==> src/rtl/edge_event_detector_pkg.sv <==
// Shared definitions for the edge event detector: detect-mode encodings,
// legal parameter ranges and small helpers used by the channel logic.
package edge_pkg;

  typedef enum logic [1:0] {
    MODE_OFF  = 2'b00,
    MODE_RISE = 2'b01,
    MODE_FALL = 2'b10,
    MODE_BOTH = 2'b11
  } edge_mode_e;

  localparam int WIDTH_MIN = 1;
  localparam int WIDTH_MAX = 32;
  localparam int SYNC_MIN  = 2;
  localparam int SYNC_MAX  = 4;
  localparam int DEB_MIN   = 1;
  localparam int DEB_MAX   = 65535;

  // A level change qualifies as an event when the mode asks for that direction.
  function automatic logic edge_qualifies(input logic [1:0] mode, input logic new_level);
    case (edge_mode_e'(mode))
      MODE_RISE: return new_level;
      MODE_FALL: return !new_level;
      MODE_BOTH: return 1'b1;
      default:   return 1'b0;
    endcase
  endfunction

  // Debounce counter width; a single bit is kept even when no filtering is done.
  function automatic int cnt_width(input int cycles);
    return (cycles > 1) ? $clog2(cycles) : 1;
  endfunction

endpackage

==> src/rtl/edge_event_detector_channel.sv <==
// One input channel: synchroniser chain, debounce filter, edge qualification
// against the per-channel mode, and the sticky pending flag.
module edge_channel
  import edge_pkg::*;
#(
  parameter int SYNC_STAGES     = 2,
  parameter int DEBOUNCE_CYCLES = 1
) (
  input  logic       clk,
  input  logic       rst,
  input  logic       signal_in,
  input  logic [1:0] mode,
  input  logic       clr,
  output logic       level,
  output logic       edge_pulse,
  output logic       pending
);

  localparam int CNT_W = cnt_width(DEBOUNCE_CYCLES);
  localparam logic [CNT_W-1:0] CNT_LAST = CNT_W'(DEBOUNCE_CYCLES - 1);

  logic [SYNC_STAGES-1:0] sync_p0;
  logic                   s_p1;
  logic [CNT_W-1:0]       cnt_p1;
  logic                   update;
  logic                   qualified;

  assign s_p1 = sync_p0[SYNC_STAGES-1];

  // Level is accepted once the synced value has differed for the full window.
  assign update    = (s_p1 != level) && (cnt_p1 == CNT_LAST);
  assign qualified = update && edge_qualifies(mode, s_p1);

  // Stage 0: metastability chain, bit 0 samples the raw asynchronous input.
  always_ff @(posedge clk or negedge rst) begin
    if (!rst) begin
      sync_p0 <= '0;
    end else begin
      sync_p0 <= {sync_p0[SYNC_STAGES-2:0], signal_in};
    end
  end

  // Stage 1: debounce counter and accepted level; pulse marks a qualified update.
  always_ff @(posedge clk or negedge rst) begin
    if (!rst) begin
      cnt_p1     <= '0;
      level      <= 1'b0;
      edge_pulse <= 1'b0;
    end else begin
      edge_pulse <= qualified;
      if (s_p1 == level) begin
        cnt_p1 <= '0;
      end else if (update) begin
        cnt_p1 <= '0;
        level  <= s_p1;
      end else begin
        cnt_p1 <= cnt_p1 + CNT_W'(1);
      end
    end
  end

  // Sticky flag: a new event outranks a clear arriving on the same edge.
  always_ff @(posedge clk or negedge rst) begin
    if (!rst) begin
      pending <= 1'b0;
    end else begin
      pending <= qualified | (pending & ~clr);
    end
  end

endmodule

==> src/rtl/edge_event_detector.sv <==
// Multi-channel edge event detector: WIDTH independent channels, each with its
// own mode, pending flag and interrupt enable, merged into a single irq.
module edge_event_detector
  import edge_pkg::*;
#(
  parameter int WIDTH           = 1,
  parameter int SYNC_STAGES     = 2,
  parameter int DEBOUNCE_CYCLES = 1
) (
  input  logic               clk,
  input  logic               rst,
  input  logic [WIDTH-1:0]   signal_in,
  input  logic [2*WIDTH-1:0] mode,
  input  logic [WIDTH-1:0]   clr,
  input  logic [WIDTH-1:0]   irq_en,
  output logic [WIDTH-1:0]   level,
  output logic [WIDTH-1:0]   edge_pulse,
  output logic [WIDTH-1:0]   pending,
  output logic               irq
);

  if (WIDTH < WIDTH_MIN || WIDTH > WIDTH_MAX ||
      SYNC_STAGES < SYNC_MIN || SYNC_STAGES > SYNC_MAX ||
      DEBOUNCE_CYCLES < DEB_MIN || DEBOUNCE_CYCLES > DEB_MAX) begin : g_param_check
    $error("edge_event_detector: parameter out of range");
  end

  for (genvar i = 0; i < WIDTH; i++) begin : g_chan
    edge_channel #(
      .SYNC_STAGES     (SYNC_STAGES),
      .DEBOUNCE_CYCLES (DEBOUNCE_CYCLES)
    ) u_chan (
      .clk        (clk),
      .rst        (rst),
      .signal_in  (signal_in[i]),
      .mode       (mode[2*i +: 2]),
      .clr        (clr[i]),
      .level      (level[i]),
      .edge_pulse (edge_pulse[i]),
      .pending    (pending[i])
    );
  end

  // Stage 2: registered interrupt from enabled pending flags.
  always_ff @(posedge clk or negedge rst) begin
    if (!rst) begin
      irq <= 1'b0;
    end else begin
      irq <= |(pending & irq_en);
    end
  end

endmodule

==> config.mk <==
export PLATFORM = asap7
export DESIGN_NAME = edge_event_detector
export DESIGN_NICKNAME = d
export VERILOG_FILES = /design/src/rtl/edge_event_detector_pkg.sv /design/src/rtl/edge_event_detector_channel.sv /design/src/rtl/edge_event_detector.sv
export SDC_FILE = /design/constraint.sdc
export NUM_CORES = 1
export LEC_CHECK = 0
export BUFFER_PORTS_ARGS = -buffer_cell BUFx2_ASAP7_75t_R
export CAP_MARGIN = 20
export CORE_AREA = 1 1 5.1 5.3
export CORNER = TC
export CTS_BUF_LIST = BUFx8_ASAP7_75t_R
export CTS_CLUSTER_DIAMETER = 25
export DETAILED_ROUTE_END_ITERATION = 10
export DIE_AREA = 0 0 6.1 6.3
export PLACE_DENSITY = 0.4
export SETUP_SLACK_MARGIN = 5.0
export SLEW_MARGIN = 20
export SYNTH_ARGS = -nofsm -noshare
export SYNTH_HDL_FRONTEND = slang
export SYNTH_SLANG_ARGS = --single-unit
==> constraint.sdc <==
# times in ps, capacitances in fF
create_clock -name clk -period 195 [get_ports clk]
set_input_delay 39 -clock clk [delete_from_list [all_inputs] [get_ports clk]]
set_output_delay 39 -clock clk [all_outputs]
set_load 1 [all_outputs]
==> out/results.tsv, run 1 <==
stage	metric	value	unit
pwr	Gate power share	0.097	
pwr	NetSw	0.0187	mW
placement	Port Buffers	10	
timing	final worst-path cycle share	0.894	
route	routed vias/inst	2.93	
critical_path	critical path's top delay family	flip-flops	
global_routing	GRT Resource Usage Total	0.0210	
timing	Total Neg Setup Slack	0	ps
route	Residual DRC	0	
route	drt wl/cell	0.721	um
global_routing	largest net degree at the start of global routing	7	
pwr	clock network power share	0.609	
clock_network	CTS max path bufs	2	
route	starting DRC count in detailed routing	3	
synth	synth warn	1	
timing	Pins Over Slew Limit	0	
clock_network	Skew-Pair Late Insertion Delay	41	ps
floorplanning	die width	6.10	um
critical_path	Worst EP arrival	135	ps
clock_network	H-Tree Depth	1	
floorplanning	core area	16.4	sq um
clock_network	Setup Buffers After CTS	0	
timing	Slew HR	0.901	
floorplanning	Rows	15	
pwr	Leak	3.26	nW
synth	Syn Std Cell Area	3.15	sq um
synth	top-area cell type share of the netlist area	0.722	
pwr	worst vdd ir	4.62	mV
critical_path	Setup CP Type	register to output pin	
synth	synth unique cells	7	
floorplanning	die area	38.4	sq um
pwr	Seq pwr share	0.294	
timing	Max Freq	5.74	GHz
synth	Synth Instances	19	
clock_network	Root Buffer	BUFx8	
clock_network	CTS tree	done	
critical_path	CP Cell Sequence	INVx2 > BUFx2	
synth	largest family of logic cells by synthesized area	buffers and inverters	
final_layout	Filler cells	94	
pwr	Power Internal	0.0878	mW
global_routing	global route total overflow	0	
final_layout	final net count	47	
clock_network	Clock transition at path regs	9	ps
floorplanning	Die Y-Extent	6.30	um
placement	Place WS	48.3	ps
critical_path	worst reg2reg path depth	3	
critical_path	CP max stage cell	DFFASRHQNx1	
min_path	Hold Path Class	primary input to register	
outcome	outcome	completed	
synth	Synth area leaders	DFFASRHQNx1 72%, AND2x2 8.3%, INVx1 8.3%	
synth	Yosys reg bits	6	
job	MaxCap Viol Count	0	
placement	placed cell count	64	
timing	Slew @ Worst Pin	31.8	ps
synth	Async SR Flop Fraction	1.00	
timing	skew final	0.705	ps
pwr	pwr/cell area	19100	nW/um^2
synth	Commonest cells post-synth	6 x DFFASRHQNx1, 6 x INVx1, 3 x AND2x2	
placement	Placer Congestion	0.458	
critical_path	CP Depth	2	
route	Final ANT Viol Nets	0	
clock_network	# hold bufs at CTS	1	
final_layout	synth-to-layout area growth	76.9	%
synth	compound-cell area share of the yosys netlist	0.0787	
synth	Simple-Gate Fraction of Synth Area	0.0833	
global_routing	first-pass GRT wire length	90	um
critical_path	CP max stage delay	62	ps
final_layout	number of diodes	0	
final_layout	fin util	0.340	
synth	Post-synth top flop	DFFASRHQNx1	
route	DR vias	199	
critical_path	Crit path buffers/inverters	2	
route	first-pass iteration count of the detailed router	2	
synth	Yosys top cell by area	DFFASRHQNx1	
pwr	Switching Fraction	0.176	
route	WL final	49	um
critical_path	Worst Setup End Kind	output pin	
timing	Fin. Hold Viols	0	
min_path	Worst Hold Depth	1	
clock_network	CTS sink cnt	6	
final_layout	share of cells above drive strength 1	0.526	
clock_network	TritonCTS Buffers	3	
clock_network	post-cts resize count	0	
synth	post-synthesis xor/xnor area fraction	0	
placement	DPL Wire Length	47.6	um
critical_path	CP Data Required Time	156	ps
timing	RSZ-0062 raised after global routing	no	
final_layout	final non-filler cell total	68	
timing	# setup viols final	0	
synth	syn avg cell area	0.166	sq um
synth	Seq/Total Area, Yosys	0.722	
synth	adder-cell share of the synthesized area	0	
global_routing	vias in the first global route	256	
timing	Tmin final	174	ps
critical_path	CP max FO	2	
timing	Final WS setup	20.7	ps
critical_path	crit start category	register	
floorplanning	Initial Util	0.192	
floorplanning	# IOs	11	
[per-stage QoR]
stage               power, mW  hold slack (ps)  area, sq um
global route            0.111            0.133         5.57
floorplan              0.0368             17.8         3.37
global placement       0.0419             36.6         4.97
finish                  0.107            0.900         5.57
CTS                     0.108            0.787         5.57
detailed placement     0.0420             36.9         4.97
[layout by cell type (no fill, tap or decap)]
master,instances
AND2x2,3
TIEHIx1,6
BUFx2,11
INVx1,6
AO22x2,1
DFFASRHQNx1,6
BUFx8,3
AO21x2,1
INVx2,1
[cell families (layout without fill, tap and decap cells)]
family,Yosys count,in the layout
AOI/OAI and AO/OA,2,2
buffers and inverters,7,21
DFF,6,6
other,1,6
and+or+nand+nor,3,3
[power by group through the flow]
stage               combinational [mW]  clock, mW  sequential [mW]
floorplan                      0.00516          0           0.0317
global placement                0.0101          0           0.0317
detailed placement              0.0102          0           0.0318
CTS                             0.0105     0.0657           0.0314
global route                    0.0112     0.0681           0.0314
finish                          0.0104     0.0649           0.0313
[path summary, 6_finish.rpt]
path,start,to,slack (ps)
max reg2reg,g_chan[0].u_chan.level,g_chan[0].u_chan.pending,48
min,signal_in,g_chan[0].u_chan.sync_p0[0],0.9
min in group asynchronous,rst,g_chan[0].u_chan.sync_p0[0],9
max in group asynchronous,rst,g_chan[0].u_chan.pending,174
max,g_chan[0].u_chan.level,level,21
min reg2reg,g_chan[0].u_chan.sync_p0[0],g_chan[0].u_chan.sync_p0[1],48
[cell type report]
cell class,count,area [sq um],area share
inverters,7,0.321,0.0576
multi-input cells,5,0.510,0.0916
well taps,30,0.875,0.157
tie cells,6,0.262,0.0471
clock buffers,3,0.525,0.0942
repair buffers,11,0.802,0.144
flip-flops and latches,6,2.27,0.408
[routing by layer]
| metal | track usage | up-vias | routed length, um |
|---|---|---|---|
| M1 | - | 84 | - |
| M2 | 0.0248 | 94 | 10 |
| M3 | 0.0334 | 13 | 22 |
| M4 | 0.0275 | 8 | 9 |
| M5 | 0.0218 | 0 | 7 |
| M6 | 0 | 0 | 0 |
| M7 | 0 | - | 0 |
[state kept, by name, summed over array words and instances (netlist names)]
register / count
irq: 1
g_chan.u_chan.edge_pulse: 1
g_chan.u_chan.pending: 1
g_chan.u_chan.sync_p0: 2
g_chan.u_chan.level: 1
No activity file was read; power rests on OpenSTA's default activity.
==> run 2: changes to the inputs <==
--- a/config.mk
+++ b/config.mk
@@ -5,15 +5,17 @@
 export SDC_FILE = /design/constraint.sdc
 export NUM_CORES = 1
 export LEC_CHECK = 0
+export ABC_AREA = 1
 export BUFFER_PORTS_ARGS = -buffer_cell BUFx2_ASAP7_75t_R
 export CAP_MARGIN = 20
-export CORE_AREA = 1 1 5.1 5.3
+export CORE_AREA = 1.5 1.5 5.6 5.8
 export CORNER = TC
 export CTS_BUF_LIST = BUFx8_ASAP7_75t_R
 export CTS_CLUSTER_DIAMETER = 25
 export DETAILED_ROUTE_END_ITERATION = 10
-export DIE_AREA = 0 0 6.1 6.3
-export PLACE_DENSITY = 0.4
+export DIE_AREA = 0 0 7.1 7.3
+export GPL_TIMING_DRIVEN = 0
+export PLACE_DENSITY = 0.41
 export SETUP_SLACK_MARGIN = 5.0
 export SLEW_MARGIN = 20
 export SYNTH_ARGS = -nofsm -noshare
==> out/results.tsv, run 2 <==
stage	metric	value	unit	change
critical_path	R2R Setup Slk	63	ps	+14 ps
synth	Yosys top cell by area	DFFASRHQNx1		
final_layout	Largest register FFs	2		unchanged
final_layout	share of cells above drive strength 1	0.500		-0.0263
pwr	worst vdd ir	5.56	mV	+21%
timing	Pins Over Slew Limit	0		unchanged
critical_path	reg2reg start	g_chan[0].u_chan.sync_p0[1]		
placement	DPL Wire Length	49	um	+2.9%
final_layout	final non-filler cell total	68		unchanged
floorplanning	die area	51.8	sq um	+35%
synth	Seq/Total Area, Yosys	0.690		-0.0320
synth	Async SR Flop Fraction	1.00		unchanged
final_layout	number of diodes	0		unchanged
global_routing	global route total overflow	0		unchanged
synth	syn avg cell area	0.173	sq um	+4.6%
timing	Worst Hold Margin	0.859	ps	-0.0409 ps
route	Final ANT Viol Nets	0		unchanged
timing	Fin. Hold Viols	0		unchanged
final_layout	Top reg by flops	g_chan.u_chan.sync_p0		
timing	Slew @ Worst Pin	45.9	ps	+14.1 ps
timing	Tmin final	184	ps	+9.66 ps
floorplanning	core area	16.4	sq um	unchanged
timing	# setup viols final	0		unchanged
final_layout	synth-to-layout area growth	73.5	%	
placement	placed cell count	64		unchanged
global_routing	M4 usage	0.0260		-0.00157
critical_path	Worst EP arrival	145	ps	+10 ps
clock_network	CTS tree	done		
placement	Placer Congestion	0.458		about the same
pwr	pwr/cell area	19200	nW/um^2	+0.45%
synth	Post-synth top flop	DFFASRHQNx1		
critical_path	CP max FO	2		unchanged
clock_network	CTS sink cnt	6		unchanged
timing	Slew HR	0.857		-0.0442
synth	Synth Instances	19		unchanged
clock_network	Skew-Pair Late Insertion Delay	41	ps	about the same
route	Residual DRC	0		unchanged
clock_network	H-Tree Depth	1		unchanged
final_layout	most frequent cells in the layout	11 x BUFx2, 6 x DFFASRHQNx1, 6 x TIEHIx1		
min_path	Hold Path End	g_chan[0].u_chan.sync_p0[0]		
route	DR vias	204		+2.5%
floorplanning	# IOs	11		unchanged
route	routed vias/inst	3.00		+2.5%
global_routing	vias in the first global route	220		-14%
timing	RSZ-0062 raised after global routing	no		
route	first-pass iteration count of the detailed router	2		unchanged
floorplanning	Die Y-Extent	7.30	um	+16%
floorplanning	die width	7.10	um	+16%
timing	Max Freq	5.44	GHz	-5.3%
timing	Total Neg Setup Slack	0	ps	unchanged
route	starting DRC count in detailed routing	2		-1
route	M4 WL post-DR	8	um	-11%
global_routing	largest net degree at the start of global routing	7		unchanged
critical_path	worst reg2reg path depth	3		unchanged
min_path	Worst Hold Depth	1		unchanged
synth	Syn Std Cell Area	3.30	sq um	+4.6%
critical_path	crit start category	register		
pwr	clock network power share	0.596		-0.013
synth	Synth area leaders	DFFASRHQNx1 69%, AOI21x1 7.1%, INVx4 5.3%		
synth	Commonest cells post-synth	6 x DFFASRHQNx1, 3 x INVx1, 2 x AOI21x1, 2 x INVx4		
floorplanning	Rows	15		unchanged
pwr	Switching Fraction	0.191		+0.0148
min_path	Hold Path Class	primary input to register		
global_routing	first-pass GRT wire length	90	um	unchanged
clock_network	Root Buffer	BUFx8		
min_path	Hold Path Origin	signal_in		
synth	top-area cell type share of the netlist area	0.690		-0.0320
clock_network	post-cts resize count	0		unchanged
route	Routed M2 length	21	um	+110%
pwr	Power Internal	0.0889	mW	+1.2%
critical_path	worst r2r dst	g_chan[0].u_chan.pending		
clock_network	Clock transition at path regs	9	ps	about the same
synth	synth unique cells	10		+3
critical_path	Worst Setup End Kind	output pin		
timing	final worst-path cycle share	0.943		+0.0496
timing	skew final	0.541	ps	-0.164 ps
synth	Yosys reg bits	6		unchanged
job	MaxCap Viol Count	0		unchanged
pwr	Gate power share	0.101		+0.004
pwr	NetSw	0.0209	mW	+12%
global_routing	GRT Resource Usage Total	0.0159		-0.00513
clock_network	TritonCTS Buffers	3		unchanged
pwr	Leak	3.32	nW	+1.7%
global_routing	Most Used Layer, Global Route	M4		
final_layout	final net count	47		unchanged
synth	most common cell in the netlist	DFFASRHQNx1		
critical_path	CP Data Required Time	156	ps	about the same
route	M3 wire len	20	um	-9.1%
global_routing	grt M2 use	0.0233		-0.00149
route	drt wl/cell	0.794	um	+10%
route	WL final	54	um	+10%
pwr	Seq pwr share	0.302		+0.008
floorplanning	Initial Util	0.201		+0.00890
clock_network	CTS max path bufs	2		unchanged
global_routing	M3 usage	0.0259		-0.00751
final_layout	commonest non-fill, non-tap cell in the layout	BUFx2		
critical_path	Setup CP Type	register to output pin		
outcome	outcome	completed		
synth	synth warn	1		unchanged
placement	Port Buffers	10		unchanged
==> run 2: cell count changes in the layout (fill, tap and decap cells not counted), moves of 2 or more <==
| cell | change |
|---|---|
| AOI21x1 | +2 |
| INVx1 | -3 |
| INVx4 | +2 |
| AND2x2 | -2 |
==> run 2: worst max-delay path, cell delays in order, from the launching register on <==
cell	delay, ps
DFFASRHQNx1	71
INVx4	13
BUFx2	20
==> run 2: routing by layer <==
layer | part of all wire | vias to the layer above
M1 | - | 85
M2 | 0.39 | 99
M3 | 0.37 | 16
M4 | 0.15 | 4
M5 | 0.074 | 0
M6 | 0 | 0
M7 | 0 | -
==> run 2: timing repair <==
item | in CTS | in global routing
hold endpoints to repair | 6 | 0
hold buffers | 1 | 0
setup buffers | 0 | 0
setup endpoints to repair | 0 | 0
==> run 2: through the flow <==
step	util	total power [mW]	area, sq um	setup WS, ps
3_5_place_dp	0.312	0.0448	5.12	54.4
5_1_grt	0.348	0.113	5.72	7.82
4_1_cts	0.348	0.111	5.72	10.5
6_report	0.348	0.110	5.72	11.0
3_3_place_gp	0.312	0.0447	5.12	54.6
2_1_floorplan	-	0.0392	3.51	61.9
==> run 2: worst max path at each step <==
stage | from | endpoint | slack (ps) | depth (start not counted)
6_report | g_chan[0].u_chan.level | level | 11 | 2
3_3_place_gp | g_chan[0].u_chan.level | level | 55 | 2
5_1_grt | g_chan[0].u_chan.level | level | 8 | 2
3_5_place_dp | g_chan[0].u_chan.level | level | 54 | 2
2_1_floorplan | g_chan[0].u_chan.level | g_chan[0].u_chan.pending | 62 | 3
4_1_cts | g_chan[0].u_chan.level | level | 10 | 2
==> run 2: cell families (layout without fill, tap and decap cells) <==
kind of cell,Yosys count,count (layout),share of synthesized area
simple gates,3,3,0.0796
other cells,1,6,0.0133
flops,6,6,0.690
compound gates,3,3,0.106
buf+inv,6,20,0.111
==> run 2: power groups by stage <==
stage | clock, mW | combinational (mW) | sequential, mW
final | 0.0655 | 0.0111 | 0.0332
after global placement | 0 | 0.0110 | 0.0337
after detailed placement | 0 | 0.0111 | 0.0337
after CTS | 0.0661 | 0.0114 | 0.0332
after global routing | 0.0681 | 0.0120 | 0.0333
after floorplan | 0 | 0.00560 | 0.0336
==> run 2: final cells by class <==
class / instances / area, sq um
tie cells: 6 / 0.262
fillers: 87 / 10.7
repair buffers: 11 / 0.802
clock buffers: 3 / 0.525
flip-flops and latches: 6 / 2.27
inverters: 6 / 0.365
multi-input cells: 6 / 0.612
well taps: 30 / 0.875
==> run 3: changes to the inputs <==
--- a/config.mk
+++ b/config.mk
@@ -8,13 +8,12 @@
 export ABC_AREA = 1
 export BUFFER_PORTS_ARGS = -buffer_cell BUFx2_ASAP7_75t_R
 export CAP_MARGIN = 20
-export CORE_AREA = 1.5 1.5 5.6 5.8
+export CORE_AREA = 2.5 2.5 6.6 6.8
 export CORNER = TC
 export CTS_BUF_LIST = BUFx8_ASAP7_75t_R
 export CTS_CLUSTER_DIAMETER = 25
 export DETAILED_ROUTE_END_ITERATION = 10
-export DIE_AREA = 0 0 7.1 7.3
-export GPL_TIMING_DRIVEN = 0
+export DIE_AREA = 0 0 9.1 9.3
 export PLACE_DENSITY = 0.41
 export SETUP_SLACK_MARGIN = 5.0
 export SLEW_MARGIN = 20
==> out/results.tsv, run 3 (synthesis results as in run 2) <==
stage	metric	value	unit	change
timing	Total Neg Setup Slack	0	ps	unchanged
timing	skew final	0.555	ps	+0.0132 ps
clock_network	Clock transition at path regs	9	ps	about the same
route	Routed M2 length	23	um	+9.5%
clock_network	CTS tree	done		
final_layout	Filler cells	96		+10%
critical_path	crit start category	register		
job	MaxCap Viol Count	0		unchanged
pwr	pwr/cell area	19200	nW/um^2	about the same
pwr	Switching Fraction	0.191		about the same
clock_network	Setup Buffers After CTS	0		unchanged
critical_path	CP max stage cell	DFFASRHQNx1		
timing	RSZ-0062 raised after global routing	no		
timing	final worst-path cycle share	0.942		-0.00147
route	first-pass iteration count of the detailed router	2		unchanged
critical_path	Critical Path Start	g_chan[0].u_chan.level		
outcome	outcome	completed		
critical_path	Worst EP arrival	145	ps	about the same
pwr	NetSw	0.0210	mW	about the same
pwr	clock network power share	0.595		about the same
floorplanning	Initial Util	0.201		unchanged
route	routed vias/inst	3.18		+5.9%
critical_path	CP max stage delay	71	ps	about the same
timing	Slew HR	0.855		-0.00170
final_layout	fin util	0.348		unchanged
critical_path	Setup CP Type	register to output pin		
route	DR vias	216		+5.9%
floorplanning	core area	16.4	sq um	unchanged
floorplanning	die area	84.6	sq um	+63%
clock_network	H-Tree Depth	1		unchanged
critical_path	CP max FO	2		unchanged
critical_path	Worst Setup End Kind	output pin		
final_layout	final net count	47		unchanged
critical_path	CP Cell Sequence	INVx4 > BUFx2		
final_layout	flip-flop and latch area	2.27	sq um	unchanged
critical_path	reg2reg start	g_chan[0].u_chan.sync_p0[1]		
pwr	Leak	3.32	nW	unchanged
timing	Max Freq	5.44	GHz	+0.16%
clock_network	Skew-Pair Late Insertion Delay	41	ps	about the same
global_routing	M3 usage	0.0147		-0.0112
clock_network	TritonCTS Buffers	3		unchanged
final_layout	synth-to-layout area growth	73.5	%	unchanged
floorplanning	die width	9.10	um	+28%
final_layout	Top reg by flops	g_chan.u_chan.sync_p0		
floorplanning	Rows	15		unchanged
clock_network	CTS sink cnt	6		unchanged
clock_network	Root Buffer	BUFx8		
route	Final ANT Viol Nets	0		unchanged
global_routing	first-pass GRT wire length	113	um	+26%
critical_path	CP Data Required Time	156	ps	about the same
timing	# setup viols final	0		unchanged
placement	Placer Congestion	0.435		-5.0%
route	M3 wire len	21	um	+5.0%
route	M4 WL post-DR	14	um	+75%
floorplanning	Die Y-Extent	9.30	um	+27%
pwr	PnR Total Power	0.110	mW	about the same
min_path	Hold Path Origin	signal_in		
pwr	Seq pwr share	0.303		about the same
global_routing	M4 usage	0.0159		-0.0101
timing	Fin. Hold Viols	0		unchanged
final_layout	share of cells above drive strength 1	0.500		unchanged
route	Residual DRC	0		unchanged
timing	Pins Over Slew Limit	0		unchanged
critical_path	Crit path buffers/inverters	2		unchanged
final_layout	Multi-input gate area	0.612	sq um	unchanged
final_layout	commonest non-fill, non-tap cell in the layout	BUFx2		
global_routing	global route total overflow	0		unchanged
clock_network	CTS max path bufs	2		unchanged
min_path	Hold Path Class	primary input to register		
timing	Slew @ Worst Pin	46.4	ps	+0.544 ps
global_routing	largest net degree at the start of global routing	7		unchanged
final_layout	most frequent cells in the layout	11 x BUFx2, 6 x DFFASRHQNx1, 6 x TIEHIx1		
floorplanning	# IOs	11		unchanged
global_routing	GRT Resource Usage Total	0.0117		-0.00423
final_layout	Largest register FFs	2		unchanged
global_routing	vias in the first global route	228		+3.6%
timing	Tmin final	184	ps	-0.288 ps
final_layout	number of diodes	0		unchanged
global_routing	Most Used Layer, Global Route	M2		
pwr	worst vdd ir	3.43	mV	-38%
route	drt wl/cell	0.971	um	+22%
pwr	Gate power share	0.102		about the same
pwr	Power Internal	0.0889	mW	about the same
placement	DPL Wire Length	61.3	um	+25%
route	starting DRC count in detailed routing	7		+5
critical_path	critical path's top delay family	flip-flops		
global_routing	grt M2 use	0.0218		-0.00154
placement	Port Buffers	10		unchanged
route	WL final	66	um	+22%
[run 3: cell counts in the layout (fill, tap and decap cells not counted)]
Identical to the previous run, type by type.
[run 3: per-layer routing]
layer | vias up | share of wire
M5 | 0 | 0.076
M2 | 108 | 0.35
M7 | - | 0
M1 | 85 | -
M4 | 8 | 0.21
M6 | 0 | 0
M3 | 15 | 0.32
[run 3: path summary, 6_finish.rpt]
check                           slack, ps  depth (start not counted)                          end
max in group asynchronous             174                          2       g_chan[0].u_chan.level
min in group asynchronous               9                          2                          irq
worst min-delay path                  0.8                          1  g_chan[0].u_chan.sync_p0[0]
worst max register to register         61                          3     g_chan[0].u_chan.pending
worst max-delay path                   11                          2                        level
worst min register to register         48                          1  g_chan[0].u_chan.sync_p0[1]
[run 3: power by group through the flow]
stage | clock [mW] | combinational [mW] | sequential [mW]
floorplan | 0 | 0.00560 | 0.0336
global placement | 0 | 0.0111 | 0.0337
detailed placement | 0 | 0.0112 | 0.0337
CTS | 0.0664 | 0.0115 | 0.0333
global route | 0.0687 | 0.0122 | 0.0334
finish | 0.0654 | 0.0112 | 0.0333
[run 3: area by class of cell]
type	count	area share
Timing Repair Buffer	11	0.140
Tie cell	6	0.0459
Clock buffer	3	0.0918
Sequential cell	6	0.398
Tap cell	30	0.153
Inverter	6	0.0638
Multi-Input combinational cell	6	0.107
[run 3: what timing repair did]
| action | in CTS | in global routing |
|---|---|---|
| hold endpoints to repair | 6 | 0 |
| hold buffers | 1 | 0 |
| resized for setup | 0 | 0 |
[run 3: stage by stage]
| step | std cells | worst slack, ps | area [sq um] | hold WS, ps |
|---|---|---|---|---|
| finish | 68 | 11.3 | 5.72 | 0.786 |
| global route | 68 | 8.13 | 5.72 | 0.416 |
| detailed placement | 64 | 54.4 | 5.12 | 36.9 |
| global placement | 64 | 54.8 | 5.12 | 36.8 |
| floorplan | 24 | 61.9 | 3.51 | 17.8 |
| CTS | 68 | 10.4 | 5.72 | 0.550 |
